File: src/rtl/mano_pkg.sv
// Shared definitions for the parametrised Mano core: opcodes,
// register-reference masks, sequence-counter states, ALU operations
// and the parameter legality check.
package mano_pkg;

    // Smallest word that still holds I + 3-bit opcode + 12 register-reference bits.
    localparam int MIN_DATA_W  = 16;
    // I bit plus 3 opcode bits sit above the address field.
    localparam int ADDR_MARGIN = 4;

    // Memory-reference opcodes; 7 selects the register-reference group.
    localparam logic [2:0] OP_AND = 3'd0;
    localparam logic [2:0] OP_ADD = 3'd1;
    localparam logic [2:0] OP_LDA = 3'd2;
    localparam logic [2:0] OP_STA = 3'd3;
    localparam logic [2:0] OP_BUN = 3'd4;
    localparam logic [2:0] OP_BSA = 3'd5;
    localparam logic [2:0] OP_ISZ = 3'd6;
    localparam logic [2:0] OP_REG = 3'd7;

    // Register-reference operations, one bit each in IR[11:0].
    localparam logic [11:0] RR_CLA = 12'h800;
    localparam logic [11:0] RR_CLE = 12'h400;
    localparam logic [11:0] RR_CMA = 12'h200;
    localparam logic [11:0] RR_CME = 12'h100;
    localparam logic [11:0] RR_CIR = 12'h080;
    localparam logic [11:0] RR_CIL = 12'h040;
    localparam logic [11:0] RR_INC = 12'h020;
    localparam logic [11:0] RR_SPA = 12'h010;
    localparam logic [11:0] RR_SNA = 12'h008;
    localparam logic [11:0] RR_SZA = 12'h004;
    localparam logic [11:0] RR_SZE = 12'h002;
    localparam logic [11:0] RR_HLT = 12'h001;

    // Sequence counter timing states.
    typedef enum logic [2:0] {
        T0 = 3'd0, T1 = 3'd1, T2 = 3'd2, T3 = 3'd3,
        T4 = 3'd4, T5 = 3'd5, T6 = 3'd6
    } sc_e;

    // Operations the ALU applies to {E,AC}; ALU_NOP passes both through.
    typedef enum logic [3:0] {
        ALU_NOP, ALU_AND, ALU_ADD, ALU_LDA, ALU_CLA, ALU_CLE,
        ALU_CMA, ALU_CME, ALU_CIR, ALU_CIL, ALU_INC
    } alu_op_e;

    // True when the requested widths can hold the instruction format.
    function automatic bit params_ok(input int data_w, input int addr_w);
        return (data_w >= MIN_DATA_W) && (addr_w <= data_w - ADDR_MARGIN);
    endfunction

    // True when the register-reference field has the given operation bit set.
    function automatic logic rr_has(input logic [11:0] rr, input logic [11:0] mask);
        return |(rr & mask);
    endfunction

endpackage

File: src/rtl/mano_alu.sv
// Combinational accumulator datapath: produces the next {E,AC} for
// the memory-reference arithmetic and the register-reference AC/E ops.
module mano_alu
    import mano_pkg::*;
#(
    parameter int DATA_W = 16
) (
    input  alu_op_e           op,
    input  logic [DATA_W-1:0] ac,
    input  logic [DATA_W-1:0] dr,
    input  logic              e,
    output logic [DATA_W-1:0] ac_next,
    output logic              e_next
);

    // Next accumulator/extend value; E only moves on ADD, CLE, CME, CIR, CIL.
    always_comb begin
        // NOTE: every output gets a default first so no path can infer a latch.
        ac_next = ac;
        e_next  = e;
        case (op)
            ALU_AND: ac_next = ac & dr;
            ALU_ADD: {e_next, ac_next} = {1'b0, ac} + {1'b0, dr};
            ALU_LDA: ac_next = dr;
            ALU_CLA: ac_next = '0;
            ALU_CLE: e_next  = 1'b0;
            ALU_CMA: ac_next = ~ac;
            ALU_CME: e_next  = ~e;
            ALU_CIR: begin
                ac_next = {e, ac[DATA_W-1:1]};
                e_next  = ac[0];
            end
            ALU_CIL: begin
                ac_next = {ac[DATA_W-2:0], e};
                e_next  = ac[DATA_W-1];
            end
            ALU_INC: ac_next = ac + DATA_W'(1);
            default: ;
        endcase
    end

endmodule

File: src/rtl/mano_core_param.sv
// Parametrised Mano basic computer core. The sequence counter steps
// T0..T6 and stalls on every memory access until mem_ack.
module mano_core_param
    import mano_pkg::*;
#(
    parameter int                DATA_W   = 16,
    parameter int                ADDR_W   = 12,
    parameter logic [ADDR_W-1:0] RESET_PC = '0
) (
    input  logic              CLK,
    input  logic              RST_N,
    output logic              mem_req,
    output logic              mem_we,
    output logic [ADDR_W-1:0] mem_addr,
    output logic [DATA_W-1:0] mem_wdata,
    input  logic [DATA_W-1:0] mem_rdata,
    input  logic              mem_ack,
    output logic              halted,
    output logic [ADDR_W-1:0] PC,
    output logic [ADDR_W-1:0] AR,
    output logic [DATA_W-1:0] AC,
    output logic [DATA_W-1:0] DR,
    output logic [DATA_W-1:0] IR,
    output logic              E,
    output logic [2:0]        SC
);

    if (!params_ok(DATA_W, ADDR_W)) begin : g_param_check
        $error("mano_core_param: need DATA_W >= 16 and ADDR_W <= DATA_W-4");
    end

    logic [ADDR_W-1:0] pc_q, pc_d, ar_q, ar_d;
    logic [DATA_W-1:0] ac_q, ac_d, dr_q, dr_d, ir_q, ir_d;
    logic              e_q, e_d, ind_q, ind_d, halted_q, halted_d;
    sc_e               sc_q, sc_d;

    logic [2:0]        opcode;
    logic [11:0]       rr;
    logic              reg_ref;
    logic              done;
    logic              skip;
    alu_op_e           alu_op;
    logic [DATA_W-1:0] alu_ac;
    logic              alu_e;

    assign opcode  = ir_q[DATA_W-2:DATA_W-4];
    assign rr      = ir_q[11:0];
    assign reg_ref = (opcode == OP_REG);
    assign done    = mem_req && mem_ack;

    // Select the ALU operation for the current timing state.
    always_comb begin
        alu_op = ALU_NOP;
        if (!halted_q) begin
            if (sc_q == T5) begin
                case (opcode)
                    OP_AND:  alu_op = ALU_AND;
                    OP_ADD:  alu_op = ALU_ADD;
                    OP_LDA:  alu_op = ALU_LDA;
                    default: ;
                endcase
            end else if (sc_q == T3 && reg_ref && !ind_q) begin
                if      (rr_has(rr, RR_CLA)) alu_op = ALU_CLA;
                else if (rr_has(rr, RR_CLE)) alu_op = ALU_CLE;
                else if (rr_has(rr, RR_CMA)) alu_op = ALU_CMA;
                else if (rr_has(rr, RR_CME)) alu_op = ALU_CME;
                else if (rr_has(rr, RR_CIR)) alu_op = ALU_CIR;
                else if (rr_has(rr, RR_CIL)) alu_op = ALU_CIL;
                else if (rr_has(rr, RR_INC)) alu_op = ALU_INC;
            end
        end
    end

    mano_alu #(.DATA_W(DATA_W)) u_alu (
        .op      (alu_op),
        .ac      (ac_q),
        .dr      (dr_q),
        .e       (e_q),
        .ac_next (alu_ac),
        .e_next  (alu_e)
    );

    // Memory request outputs, decoded from registered state only so they hold until ack.
    always_comb begin
        mem_req   = 1'b0;
        mem_we    = 1'b0;
        mem_wdata = '0;
        if (!halted_q) begin
            case (sc_q)
                T1: mem_req = 1'b1;
                T3: mem_req = !reg_ref && ind_q;
                T4: begin
                    case (opcode)
                        OP_AND, OP_ADD, OP_LDA, OP_ISZ: mem_req = 1'b1;
                        OP_STA: begin
                            mem_req   = 1'b1;
                            mem_we    = 1'b1;
                            mem_wdata = ac_q;
                        end
                        OP_BSA: begin
                            mem_req   = 1'b1;
                            mem_we    = 1'b1;
                            mem_wdata = DATA_W'(pc_q);
                        end
                        default: ;
                    endcase
                end
                T6: begin
                    mem_req   = (opcode == OP_ISZ);
                    mem_we    = (opcode == OP_ISZ);
                    mem_wdata = dr_q;
                end
                default: ;
            endcase
        end
    end

    // Next-state and register-transfer decode; access states advance only on ack.
    always_comb begin
        pc_d     = pc_q;
        ar_d     = ar_q;
        dr_d     = dr_q;
        ir_d     = ir_q;
        ind_d    = ind_q;
        halted_d = halted_q;
        sc_d     = sc_q;
        ac_d     = alu_ac;
        e_d      = alu_e;
        skip     = 1'b0;
        if (!halted_q) begin
            case (sc_q)
                T0: begin
                    ar_d = pc_q;
                    sc_d = T1;
                end
                T1: if (done) begin
                    ir_d = mem_rdata;
                    pc_d = pc_q + ADDR_W'(1);
                    sc_d = T2;
                end
                T2: begin
                    ar_d  = ir_q[ADDR_W-1:0];
                    ind_d = ir_q[DATA_W-1];
                    sc_d  = T3;
                end
                T3: begin
                    if (reg_ref) begin
                        if (!ind_q) begin
                            skip = (rr_has(rr, RR_SPA) && !ac_q[DATA_W-1]) ||
                                   (rr_has(rr, RR_SNA) &&  ac_q[DATA_W-1]) ||
                                   (rr_has(rr, RR_SZA) && (ac_q == '0))    ||
                                   (rr_has(rr, RR_SZE) && !e_q);
                            if (skip) pc_d = pc_q + ADDR_W'(1);
                            if (rr_has(rr, RR_HLT)) halted_d = 1'b1;
                        end
                        sc_d = T0;
                    end else if (ind_q) begin
                        if (done) begin
                            ar_d = mem_rdata[ADDR_W-1:0];
                            sc_d = T4;
                        end
                    end else begin
                        sc_d = T4;
                    end
                end
                T4: begin
                    case (opcode)
                        OP_AND, OP_ADD, OP_LDA, OP_ISZ: if (done) begin
                            dr_d = mem_rdata;
                            sc_d = T5;
                        end
                        OP_STA: if (done) sc_d = T0;
                        OP_BUN: begin
                            pc_d = ar_q;
                            sc_d = T0;
                        end
                        OP_BSA: if (done) begin
                            ar_d = ar_q + ADDR_W'(1);
                            sc_d = T5;
                        end
                        default: sc_d = T0;
                    endcase
                end
                T5: begin
                    case (opcode)
                        OP_BSA: begin
                            pc_d = ar_q;
                            sc_d = T0;
                        end
                        OP_ISZ: begin
                            dr_d = dr_q + DATA_W'(1);
                            sc_d = T6;
                        end
                        default: sc_d = T0;
                    endcase
                end
                T6: begin
                    if (opcode != OP_ISZ) begin
                        sc_d = T0;
                    end else if (done) begin
                        if (dr_q == '0) pc_d = pc_q + ADDR_W'(1);
                        sc_d = T0;
                    end
                end
                default: sc_d = T0;
            endcase
        end
    end

    // Architectural state register with asynchronous reset.
    always_ff @(posedge CLK or negedge RST_N) begin
        if (!RST_N) begin
            pc_q     <= RESET_PC;
            ar_q     <= '0;
            ac_q     <= '0;
            dr_q     <= '0;
            ir_q     <= '0;
            e_q      <= 1'b0;
            ind_q    <= 1'b0;
            halted_q <= 1'b0;
            sc_q     <= T0;
        end else begin
            // NOTE: non-blocking so every register samples the pre-edge values.
            pc_q     <= pc_d;
            ar_q     <= ar_d;
            ac_q     <= ac_d;
            dr_q     <= dr_d;
            ir_q     <= ir_d;
            e_q      <= e_d;
            ind_q    <= ind_d;
            halted_q <= halted_d;
            sc_q     <= sc_d;
        end
    end

    assign mem_addr = ar_q;
    assign halted   = halted_q;
    assign PC       = pc_q;
    assign AR       = ar_q;
    assign AC       = ac_q;
    assign DR       = dr_q;
    assign IR       = ir_q;
    assign E        = e_q;
    assign SC       = sc_q;

endmodule
File: config.mk
export PLATFORM = ihp-sg13g2
export DESIGN_NAME = mano_core_param
export DESIGN_NICKNAME = d
export VERILOG_FILES = /design/src/rtl/mano_pkg.sv /design/src/rtl/mano_alu.sv /design/src/rtl/mano_core_param.sv
export SDC_FILE = /design/constraint.sdc
export NUM_CORES = 1
export LEC_CHECK = 0
export ABC_AREA = 1
export CORE_MARGIN = 22
export CORE_UTILIZATION = 37
export DETAILED_ROUTE_END_ITERATION = 6
export DONT_BUFFER_PORTS = 1
export PLACE_DENSITY = 0.53
export SLEW_MARGIN = 0
export SYNTH_ARGS = -nofsm -noshare
export SYNTH_HDL_FRONTEND = slang
export SYNTH_SLANG_ARGS = --single-unit
File: constraint.sdc
create_clock -name CLK -period 5.23 [get_ports CLK]
set_clock_uncertainty 0.05 [all_clocks]
set_input_delay 1.046 -clock CLK [delete_from_list [all_inputs] [get_ports CLK]]
set_output_delay 1.046 -clock CLK [all_outputs]
set_load 0.02 [all_outputs]
## After elaboration in Yosys (flattened, before gate mapping)

Cells that the tools add are included.
Widths: inputs -> output; s select.

- Memories kept: 0
- Bits in registers: 78
- Latch bits: 0
- Bits in read-only memories: 0
- Input port bits: 19
- Output and inout port bits: 107
- RAM bits: 0
- Word-level logic and storage cells: 151

- Equal/unequal tests: 42
- Mux-type cells: 57
- Bitwise operators: 4
- $lt $le $gt $ge: 0
- Divide/modulo/power cells: 0
- Shifts and indexed selects: 0
- Multipliers: 0
- $add $sub $neg: 5
- Reductions and logical operators: 34

Operators with widths:

| kind | count |
|---|---|
| $mux 12 | 14 |
| $pmux 16 s8 | 1 |
| $pmux 16 s2 | 3 |
| $mux 16 | 4 |
| $pmux 12 s5 | 1 |
| $pmux 12 s4 | 1 |
| $mux 4 | 10 |
| $add 16x1->16 const B | 2 |
| $logic_not 16->1 | 2 |
| $add 12x1->12 const B | 2 |
| $mux 3 | 8 |
| $ne 2x2->1 const B | 11 |
| $eq 3x3->1 const B | 7 |
| $pmux 3 s7 | 1 |
| $add 16x16->17 | 1 |
| $and 16x16->16 | 1 |
| $eq 4x3->1 const B | 4 |
| $not 16->16 | 1 |
| $eq 3x2->1 const B | 4 |
| $eq 4x4->1 const B | 3 |
| $reduce_and 11->1 | 1 |
| $ne 2x1->1 const B | 5 |
| $reduce_bool 5->1 | 2 |
| $mux 1 | 9 |
| 27 further kinds | 44 |

## Longest topological paths before layout

Gate-level depths: netlist of run 1.

- Word-level depth: 12
- Depth in mapped cells: 26
- Mapped depth without buffers: 25

## Cells and area by module

A second synthesis of run 1 with hierarchy kept.

- Cells, all modules: 968
- Area total of the unflattened synthesis: 11,305.4 µm²

Modules (own cells, without submodules):

| module | times used | cells each | sequential area each (µm²) | area each (µm²) |
|---|---|---|---|---|
| mano_core_param | 1 | 617 | 3,821.1 | 8,343.0 |
| mano_alu | 1 | 351 | 0.0 | 2,962.4 |

## Worst setup path before layout of run 1

No wires, ideal clock.

- Path kind: reg-to-output
- Start: register sc_q[2] (netlist: SC[2])
- End: output port mem_wdata[10]
- Required time: 4.134 ns
- Arrival: 1.419 ns
- Path slack: 2.715 ns
- Stages on the path, launching flop included: 13
- Path buffers: 4
- Path through: dfrbpq_1 inv_2 nor2_1 buf_4 inv_8 nor2_1 buf_4 inv_8 nor3_1 buf_1 buf_1 nand2_1 a21oi_1

- Longest elaborated chain between the ends: 3
- Elaborated cells between the ends (all ways): 4
- Those cells by class: eq/ne: 2; mux: 2

RTL lines:

| element | line | text |
|---|---|---|
| start: declaration | mano_core_param.sv:35 | `sc_e sc_q, sc_d;` |
| start signal: assignment | mano_core_param.sv:221 | `sc_q <= T0;` |
| start signal: assignment | mano_core_param.sv:232 | `sc_q <= sc_d;` |
| $eq 3x3->1 | mano_core_param.sv:89 | `case (sc_q)` |
| $pmux 16 s2 (*) | mano_core_param.sv:89 |  |
| $mux 16 (*) | mano_core_param.sv:88 | `if (!halted_q) begin` |
| end: declaration | mano_core_param.sv:15 | `output logic [DATA_W-1:0] mem_wdata,` |

Every way passes the cells marked *; elsewhere a longest branch is shown, timed or not.

## Final worst setup path of run 1

- Start: register sc_q[2] (netlist: SC[2])
- End: output port mem_wdata[14]

Same word-level chain as after synthesis.

==> results of run 1 <==
## cell type report
type | count | area (um^2) | area share [%]
multi-input cells | 688 | 6280 | 51.5
flip-flops and latches | 78 | 3820 | 31.3
inverters | 163 | 992 | 8.14
clock buffers | 17 | 749 | 6.14
repair buffers | 47 | 341 | 2.80
clock inverters | 2 | 10.9 | 0.0893
## routing by layer
metal / global-route usage [%] / vias to the layer above
Metal3: 14.2 / 207
Metal5: 0 / -
Metal2: 20.5 / 3031
Metal1: - / 3326
Metal4: 0.0262 / 3
## worst max path at each step
stage	slack, ps	end	startpoint	cells after the start
after CTS	1580	mem_wdata[14]	SC[2]	9
final	1590	mem_wdata[14]	SC[2]	9
after detailed placement	1900	mem_wdata[14]	SC[2]	9
after floorplan	2710	mem_wdata[10]	SC[2]	12
after global placement	2030	mem_wdata[0]	SC[2]	9
after global routing	1410	mem_wdata[14]	SC[2]	9
## logic make-up after synthesis
family | Yosys count
simple gates | 454
buf+inv | 231
xor+xnor | 9
flops | 78
mux | 1
compound gates | 224
## critical path, delay by kind of cell (launching register included)
family                 cells  cell delay (ps)
buffers and inverters      4              520
AOI/OAI and AO/OA          1              100
DFF                        1              300
and+or+nand+nor            4             1310
## power by group through the flow
stage	Clock, uW	Combinational [uW]	Sequential [uW]
floorplan	0	1310	1480
global placement	0	1390	1740
detailed placement	0	1390	1740
CTS	682	1400	1730
global route	707	1580	1770
finish	673	1410	1700
## stage by stage
stage / utilization (%) / cell area (um^2)
2_1_floorplan: - / 12000
3_5_place_dp: 35.9 / 11400
3_3_place_gp: 35.9 / 11400
5_1_grt: 38.2 / 12200
6_report: 38.2 / 12200
4_1_cts: 38.2 / 12200
## registers in the layout, summed over array words and instances (netlist names)
signal,cells
DR,16
AR,12
halted,1
E,1
ind_q,1
IR,16
AC,16
SC,3
PC,12
## cells in the final DEF, fill, tap and decap left out, drive strengths merged, types with 7 or more instances in the layout
master and n:
a21o 9, a21oi 64, a221oi 12, a22oi 73, buf 64, dfrbpq 78, inv 165, nand2 185
nand2b 17, nand3 51, nand3b 8, nand4 15, nor2 134, nor3 24, nor4 9, o21ai 66
xnor2 7
==> flow_summary.ini, run 1 <==
[clocking]
clk_pin_slew_ps = 30
htree_levels = 4
cts_buffers = 17
cts_resized = 0
cts.path.max_buffers = 2
cts_setup_buffers = 0
cts_sinks = 78
cts_root_buffer = buf_8
clk_latency_ps = 300
tritoncts = built
hold_buffers = 0

[sta]
fanout_violations = 1
maxSlewHeadroom_pct = 75.7
min_period_over_period_pct = 69.6
fin_setup_tns_ps = 0
period_needed_ps = 3640
whs_ps = 303
worst_pin_slew_ps = 610
rsz0062_at_grt = false
finalHoldViolCount = 0
fmax_mhz = 275
maxSlewViolCount = 0
setup_violations = 0
setup_ws_ps = 1590

[yosys]
synth_top_cells_by_count = nand2_1 (156), inv_1 (131), nor2_1 (110)
synth.area.mux_share_pct = 0.152
yosysMostFrequentCell = nand2_1
synth_xor_area_share_pct = 1.09
synth_top_cells_by_area = dfrbpq_1 (32%), nand2_1 (9.5%), nor2_1 (6.7%)
yosys_warnings = 1
syn_nets = 1016
ys_seq_area_share_pct = 31.9
synth_area_leader_cell = dfrbpq_1
synth.distinct_cells = 36
synth_area_um2 = 12000
syn_inst = 997
avgSynthCellArea_um2 = 12.0
synth_compound_area_share_pct = 19.0
synth-main-ff-cell = dfrbpq_1
netlist.area_leader.share_pct = 31.9
synth_comb_area_leader = simple AND/OR/NAND/NOR gates
synth_simple_gate_area_share_pct = 32.2
synth.ff_latch_count = 78

[critical_path]
r2r_cells = 17
crit_type = reg2out
cp-start-kind = flip-flop
slowest_stage = nor3_1
crit_fanout = 8
crit_path_end_kind = primary output
critPathMaxStageDelay_ps = 470
rrSetupSlack_ps = 2300
arrival_ps = 2540
crit_required_ps = 4130
rr_startpoint = SC[2]
r2r-end = AR[4]
crit_chain = inv_2 -> nor2_1 -> inv_8 -> nor2_1 -> inv_8 -> nor3_1 -> buf_1 -> a22oi_1 -> nor2_1
cp_common_cell = nor2_1

[power]
power.internal_uw = 2140
switching_share_pct = 43.5
peakVddDrop_v = 0.00328
pwr-share-seq_pct = 45.0
power_frac_comb_pct = 37.3
p_per_area_nw_per_um2 = 311
p_sw_uw = 1650
power.leakage_uw = 1.27
power_frac_clock_pct = 17.8
p_total_uw = 3790

[route]
highest_layer = Metal5
wl_metal4_um = 1130
vias = 6567
drc = 0
wl_metal3_um = 15100
postRouteWirelength_um = 32400
drt_iter0_drc = 382
first_pass_iters = 4
wl_metal2_um = 16200
wl_per_cell_um = 32.6
vias_per_cell = 6.60
drt.antenna.violating_nets = 0

[global_routing]
antenna_found_initial = 0
grt_pass1_vias = 6294
grt_pass1_wl_um = 47600
grt_use_total_pct = 8.52
grt_max_degree = 79
overflow = 0

[floorplan]
die_x_um = 224
fp.dieH_um = 224
start_util_pct = 37.5
pin_count = 126
rows = 47
dieArea_um2 = 50100
placeableCoreArea_um2 = 31900
n_tap_cell = 0

[hold_path]
holdPathEnd = ind_q
worstHoldPathCells = 2
worstHoldStart = ind_q
min_path_type = reg2reg

[cells_and_area]
nFillCells = 2119
area_delta_synth_final_pct = 1.89
diodes = 0
fin_cells = 995
drive_above_1_share_pct = 11.3
nets = 1014

[placement]
numPortBuffers = 0
dp_hpwl_um = 25900
dp_slack_ps = 1900
place_inst = 976
place_congestion = 0.523

[status]
status = finished, violations left
failed_checks = fanout limit

[job]
cap_viol_max_count = 0
Note: power is estimated with default switching activity, not from simulation.
==> run 2: changes to the inputs <==
==> constraint.sdc (replaced) <==
create_clock -name CLK -period 3.65 [get_ports CLK]
set_clock_uncertainty 0.05 [all_clocks]
set_input_delay 0.73 -clock CLK [delete_from_list [all_inputs] [get_ports CLK]]
set_output_delay 0.73 -clock CLK [all_outputs]
set_load 0.02 [all_outputs]
==> run 2 against run 1 <==
Effect of this change: the flow still finishes with violations (fanout limit); routed wire length is 0.33% higher; non-clock buffer count grew 9; sequential share of layout area shrank 0.20 points; sequential power rose by 43%; final cell count is 0.90% higher; die area did not move; critical endpoint is now mem_wdata[2]; worst setup slack lost 900 ps; first-iteration DRC count decreased by 0.26%.
==> flow_summary.ini, run 2 (synthesis results as in run 1) <==
[status]
status = finished, violations left
failed_checks = fanout limit

[floorplan]
dieArea_um2 = 50100
start_util_pct = 37.5
n_tap_cell = 0
placeableCoreArea_um2 = 31900
rows = 47
fp.dieH_um = 224
pin_count = 126
die_x_um = 224

[clocking]
clk_latency_ps = 310
cts_root_buffer = buf_8
clk_pin_slew_ps = 30
htree_levels = 4
tritoncts = built
cts.path.max_buffers = 2
cts_setup_buffers = 0
cts_sinks = 78
cts_buffers = 17
cts_resized = 0
hold_buffers = 0

[cells_and_area]
final_cell_mix = nand2_1 (156), inv_1 (133), nor2_1 (110), dfrbpq_1 (78), a22oi_1 (73)
nets = 1023
diodes = 0
nFillCells = 2104
final-seq-area_um2 = 3820
multi_input_area_um2 = 6280
drive_above_1_share_pct = 11.9
finish.utilization_pct = 38.5
area_delta_synth_final_pct = 2.55
final_common_cell = nand2_1

[critical_path]
crit_fanout = 7
critPathMaxStageDelay_ps = 310
rr_startpoint = SC[2]
crit_chain = inv_2 -> nor2_1 -> inv_8 -> nor2_1 -> inv_8 -> nor3_1 -> buf_1 -> nand2_1 -> a21oi_1
startpoint = SC[2]
crit_path_end_kind = primary output
cp-start-kind = flip-flop
arrival_ps = 2180
crit_type = reg2out
crit_required_ps = 2870
slowest_stage = dfrbpq_1

[route]
wl_per_cell_um = 32.4
wl_metal4_um = 1240
vias_per_cell = 6.66
drt_iter0_drc = 381
first_pass_iters = 4
vias = 6684
wl_metal3_um = 15000
drt.antenna.violating_nets = 0
drc = 0
postRouteWirelength_um = 32500
wl_metal2_um = 16200

[sta]
fmax_mhz = 338
min_period_over_period_pct = 81.2
finalHoldViolCount = 0
setup_violations = 0
maxSlewViolCount = 0
worst_pin_slew_ps = 415
period_needed_ps = 2960
rsz0062_at_grt = false
maxSlewHeadroom_pct = 83.4
fin_setup_tns_ps = 0
fanout_violations = 1

[power]
p_per_area_nw_per_um2 = 443
power.leakage_uw = 1.27
peakVddDrop_v = 0.00572

[global_routing]
grt_pass1_vias = 6414
grt_pass1_wl_um = 48300
overflow = 0
antenna_found_initial = 0
grt_max_degree = 79
grt_use_total_pct = 8.55

[hold_path]
worstHoldStart = ind_q
min_path_type = reg2reg

[placement]
dp_hpwl_um = 26000
place_congestion = 0.528
numPortBuffers = 0

[job]
cap_viol_max_count = 0
[run 2: path summary, 6_finish.rpt]
path	to	slack (ps)	cells after the start
setup / recovery	mem_wdata[2]	690	9
hold / removal	ind_q	300	2
setup reg to reg	AR[2]	920	18
hold reg to reg	ind_q	300	2
max in group asynchronous	AC[12]	3000	0
min in group asynchronous	AR[1]	480	0
[run 2: power by group]
| group | internal, uW | switching, uW |
|---|---|---|
| Sequential | 1720 | 711 |
| Combinational | 705 | 1340 |
| Clock | 658 | 304 |
| Total | 3080 | 2360 |
[run 2: final cells by class]
type / count / area share [%]
sequential: 78 / 31.1
inverter: 163 / 8.09
timing repair buffer: 56 / 3.41
clock inverter: 2 / 0.0887
multi-input combinational: 688 / 51.2
clock buffer: 17 / 6.10
[run 2: worst max-delay path: cells and delay by family (launching register included)]
family | cells | cell delay, ps
AND/OR/NAND/NOR | 4 | 860
buffers and inverters | 4 | 470
flip-flops | 1 | 310
AO/OA/AOI/OAI | 1 | 220
[run 2: routing by layer]
layer	track usage (%)	share of wire, %
Metal2	20.5	50
Metal3	14.3	46
Metal5	0	0.17
Metal4	0.0959	3.8
[run 2: metrics by stage]
stage | hold WS [ps] | power [uW] | worst slack, ps | instance area [um^2] | cells
floorplan | 249 | 4000 | 1450 | 12000 | 997
global placement | 291 | 4490 | 1030 | 11500 | 985
detailed placement | 296 | 4480 | 951 | 11500 | 985
CTS | 305 | 5470 | 662 | 12300 | 1004
global route | 332 | 5820 | 402 | 12300 | 1004
finish | 305 | 5440 | 688 | 12300 | 1004
==> run 3: changes to the inputs <==
--- a/config.mk
+++ b/config.mk
@@ -5,7 +5,7 @@
 export SDC_FILE = /design/constraint.sdc
 export NUM_CORES = 1
 export LEC_CHECK = 0
-export ABC_AREA = 1
+export ABC_AREA = 0
 export CORE_MARGIN = 22
 export CORE_UTILIZATION = 37
 export DETAILED_ROUTE_END_ITERATION = 6
==> constraint.sdc (replaced) <==
create_clock -name CLK -period 3 [get_ports CLK]
set_clock_uncertainty 0.05 [all_clocks]
set_input_delay 0.6 -clock CLK [delete_from_list [all_inputs] [get_ports CLK]]
set_output_delay 0.6 -clock CLK [all_outputs]
set_load 0.02 [all_outputs]
==> run 3 against run 2 <==
Effect of this change: the run still ends with fanout limit unresolved; area after synthesis rose by 6.3%; final cell count rose by 1.9%; synthesized cell count rose by 0.70%; critical path depth fell by 2; hold slack got worse by 21 ps; clock power rose by 21%; non-clock buffer count rose by 73; sequential power rose by 19%; largest power group is now combinational logic; highest routed layer unchanged.
==> flow_summary.ini, run 3 <==
[route]
drc = 0
drt.antenna.violating_nets = 0
drt_iter0_drc = 541
first_pass_iters = 5
wl_per_cell_um = 36.8
postRouteWirelength_um = 37700
vias_per_cell = 7.35
vias = 7523

[clocking]
cts_buffers = 17
hold_buffers = 0
htree_levels = 4
cts.path.max_buffers = 2
cts_setup_buffers = 0
clk_latency_ps = 310
clk_pin_slew_ps = 30
cts_resized = 0
tritoncts = built
cts_root_buffer = buf_8
cts_sinks = 78

[placement]
dp_slack_ps = 573
place_congestion = 0.525
dp_hpwl_um = 29800
numPortBuffers = 0

[job]
cap_viol_max_count = 0

[critical_path]
r2r-end = AC[2]
cp-start-kind = flip-flop
r2r_cells = 12
rrSetupSlack_ps = 490
crit_required_ps = 2350
crit_path_end_kind = primary output
rr_startpoint = SC[0]
arrival_ps = 1970
crit_fanout = 7
crit_type = reg2out

[sta]
fanout_violations = 1
min_period_over_period_pct = 87.4
whs_ps = 284
maxSlewViolCount = 0
fin_setup_tns_ps = 0
maxSlewHeadroom_pct = 73.4
setup_ws_ps = 378
fmax_mhz = 381
worst_pin_slew_ps = 668
setup_violations = 0
finalHoldViolCount = 0
period_needed_ps = 2620
rsz0062_at_grt = false

[cells_and_area]
final_cell_mix = o21ai_1 (122), buf_1 (111), nand2_1 (96), nor2_1 (88), dfrbpq_1 (78)
drive_above_1_share_pct = 4.50
diodes = 0
final_common_cell = o21ai_1
nets = 1042
area_delta_synth_final_pct = 4.17
finish.utilization_pct = 39.4

[floorplan]
dieArea_um2 = 52600
pin_count = 126
die_x_um = 229
rows = 48
fp.dieH_um = 229
n_tap_cell = 0
start_util_pct = 37.8
placeableCoreArea_um2 = 33600

[yosys]
yosysMostFrequentCell = o21ai_1
syn_nets = 1023
yosys_warnings = 1
avgSynthCellArea_um2 = 12.7
syn_inst = 1004
synth_area_leader_cell = dfrbpq_1
netlist.area_leader.share_pct = 30.0
ys_seq_area_share_pct = 30.0
synth_area_um2 = 12700
synth_top_cells_by_area = dfrbpq_1 (30%), o21ai_1 (8.7%), a22oi_1 (5.9%)
synth.distinct_cells = 35
synth.ff_latch_count = 78
synth_top_cells_by_count = o21ai_1 (122), nand2_1 (96), nor2_1 (88)
synth-main-ff-cell = dfrbpq_1

[global_routing]
grt_max_degree = 79
grt_pass1_vias = 7343
grt_pass1_wl_um = 55800
antenna_found_initial = 0
grt_use_total_pct = 9.58
overflow = 0

[power]
peakVddDrop_v = 0.0115
power.leakage_uw = 1.32
p_per_area_nw_per_um2 = 524

[hold_path]
min_path_type = reg2reg
worstHoldStart = ind_q
worstHoldPathCells = 1
holdPathEnd = ind_q

[status]
status = finished, violations left
failed_checks = fanout limit
run 3: changes by cell type after synthesis, moves of 20 or more:
cell,before,now
buf_1,29,73
inv_2,25,1
nand3_1,51,31
nor2_2,24,1
mux2_1,1,24
nand2_2,29,1
o21ai_1,66,122
nand2_1,156,96
and2_1,3,29
inv_1,131,41
buf_2,15,36
nor2_1,110,88
run 3: cell type report:
| type | instances | area [um^2] |
|---|---|---|
| Clock buffer | 17 | 749 |
| Clock inverter | 2 | 10.9 |
| Fill cell | 2190 | 20400 |
| Inverter | 42 | 230 |
| Multi-Input combinational cell | 755 | 7440 |
| Sequential cell | 78 | 3820 |
| Timing Repair Buffer | 129 | 998 |
run 3: cells by family after synthesis:
kind of cell           Yosys count  synth area share, %
AND/OR/NAND/NOR                400                 28.0
AO/OA/AOI/OAI                  313                 25.0
XOR/XNOR                        18                 2.05
flip-flops                      78                 30.0
multiplexers                    24                 3.42
buffers and inverters          171                 11.5
run 3: power by group:
group	switching, uW	internal, uW	total, uW
logic	1840	1040	2890
registers	785	2100	2880
clock network	370	801	1170
run 3: worst max path at each step:
stage / start / to / slack, ps
4_1_cts: IR[14] / mem_wdata[0] / 320
5_1_grt: IR[14] / mem_wdata[3] / 160
3_5_place_dp: SC[0] / AC[2] / 570
6_report: IR[14] / mem_wdata[0] / 380
2_1_floorplan: SC[2] / mem_wdata[10] / 920
3_3_place_gp: IR[14] / PC[0] / 640
run 3: per-layer routing:
| layer | wire, um | track usage, % |
|---|---|---|
| Metal2 | 17700 | 22.2 |
| Metal3 | 18200 | 16.5 |
| Metal4 | 1750 | 0.322 |
| Metal5 | 105 | 0 |
run 3: critical path: stages (launching register included):
cell and delay (ps):
dfrbpq_1 300, buf_1 180, nand2_1 90, nor3_1 530
buf_1 250, a22oi_1 90, a21oi_1 110, buf_2 120
run 3: per-stage QoR:
step	cells	area, um^2	power (uW)
3_5_place_dp	1004	12500	5790
3_3_place_gp	1004	12500	5790
5_1_grt	1023	13300	7430
4_1_cts	1023	13300	6970
2_1_floorplan	1004	12700	4990
6_report	1023	13300	6940
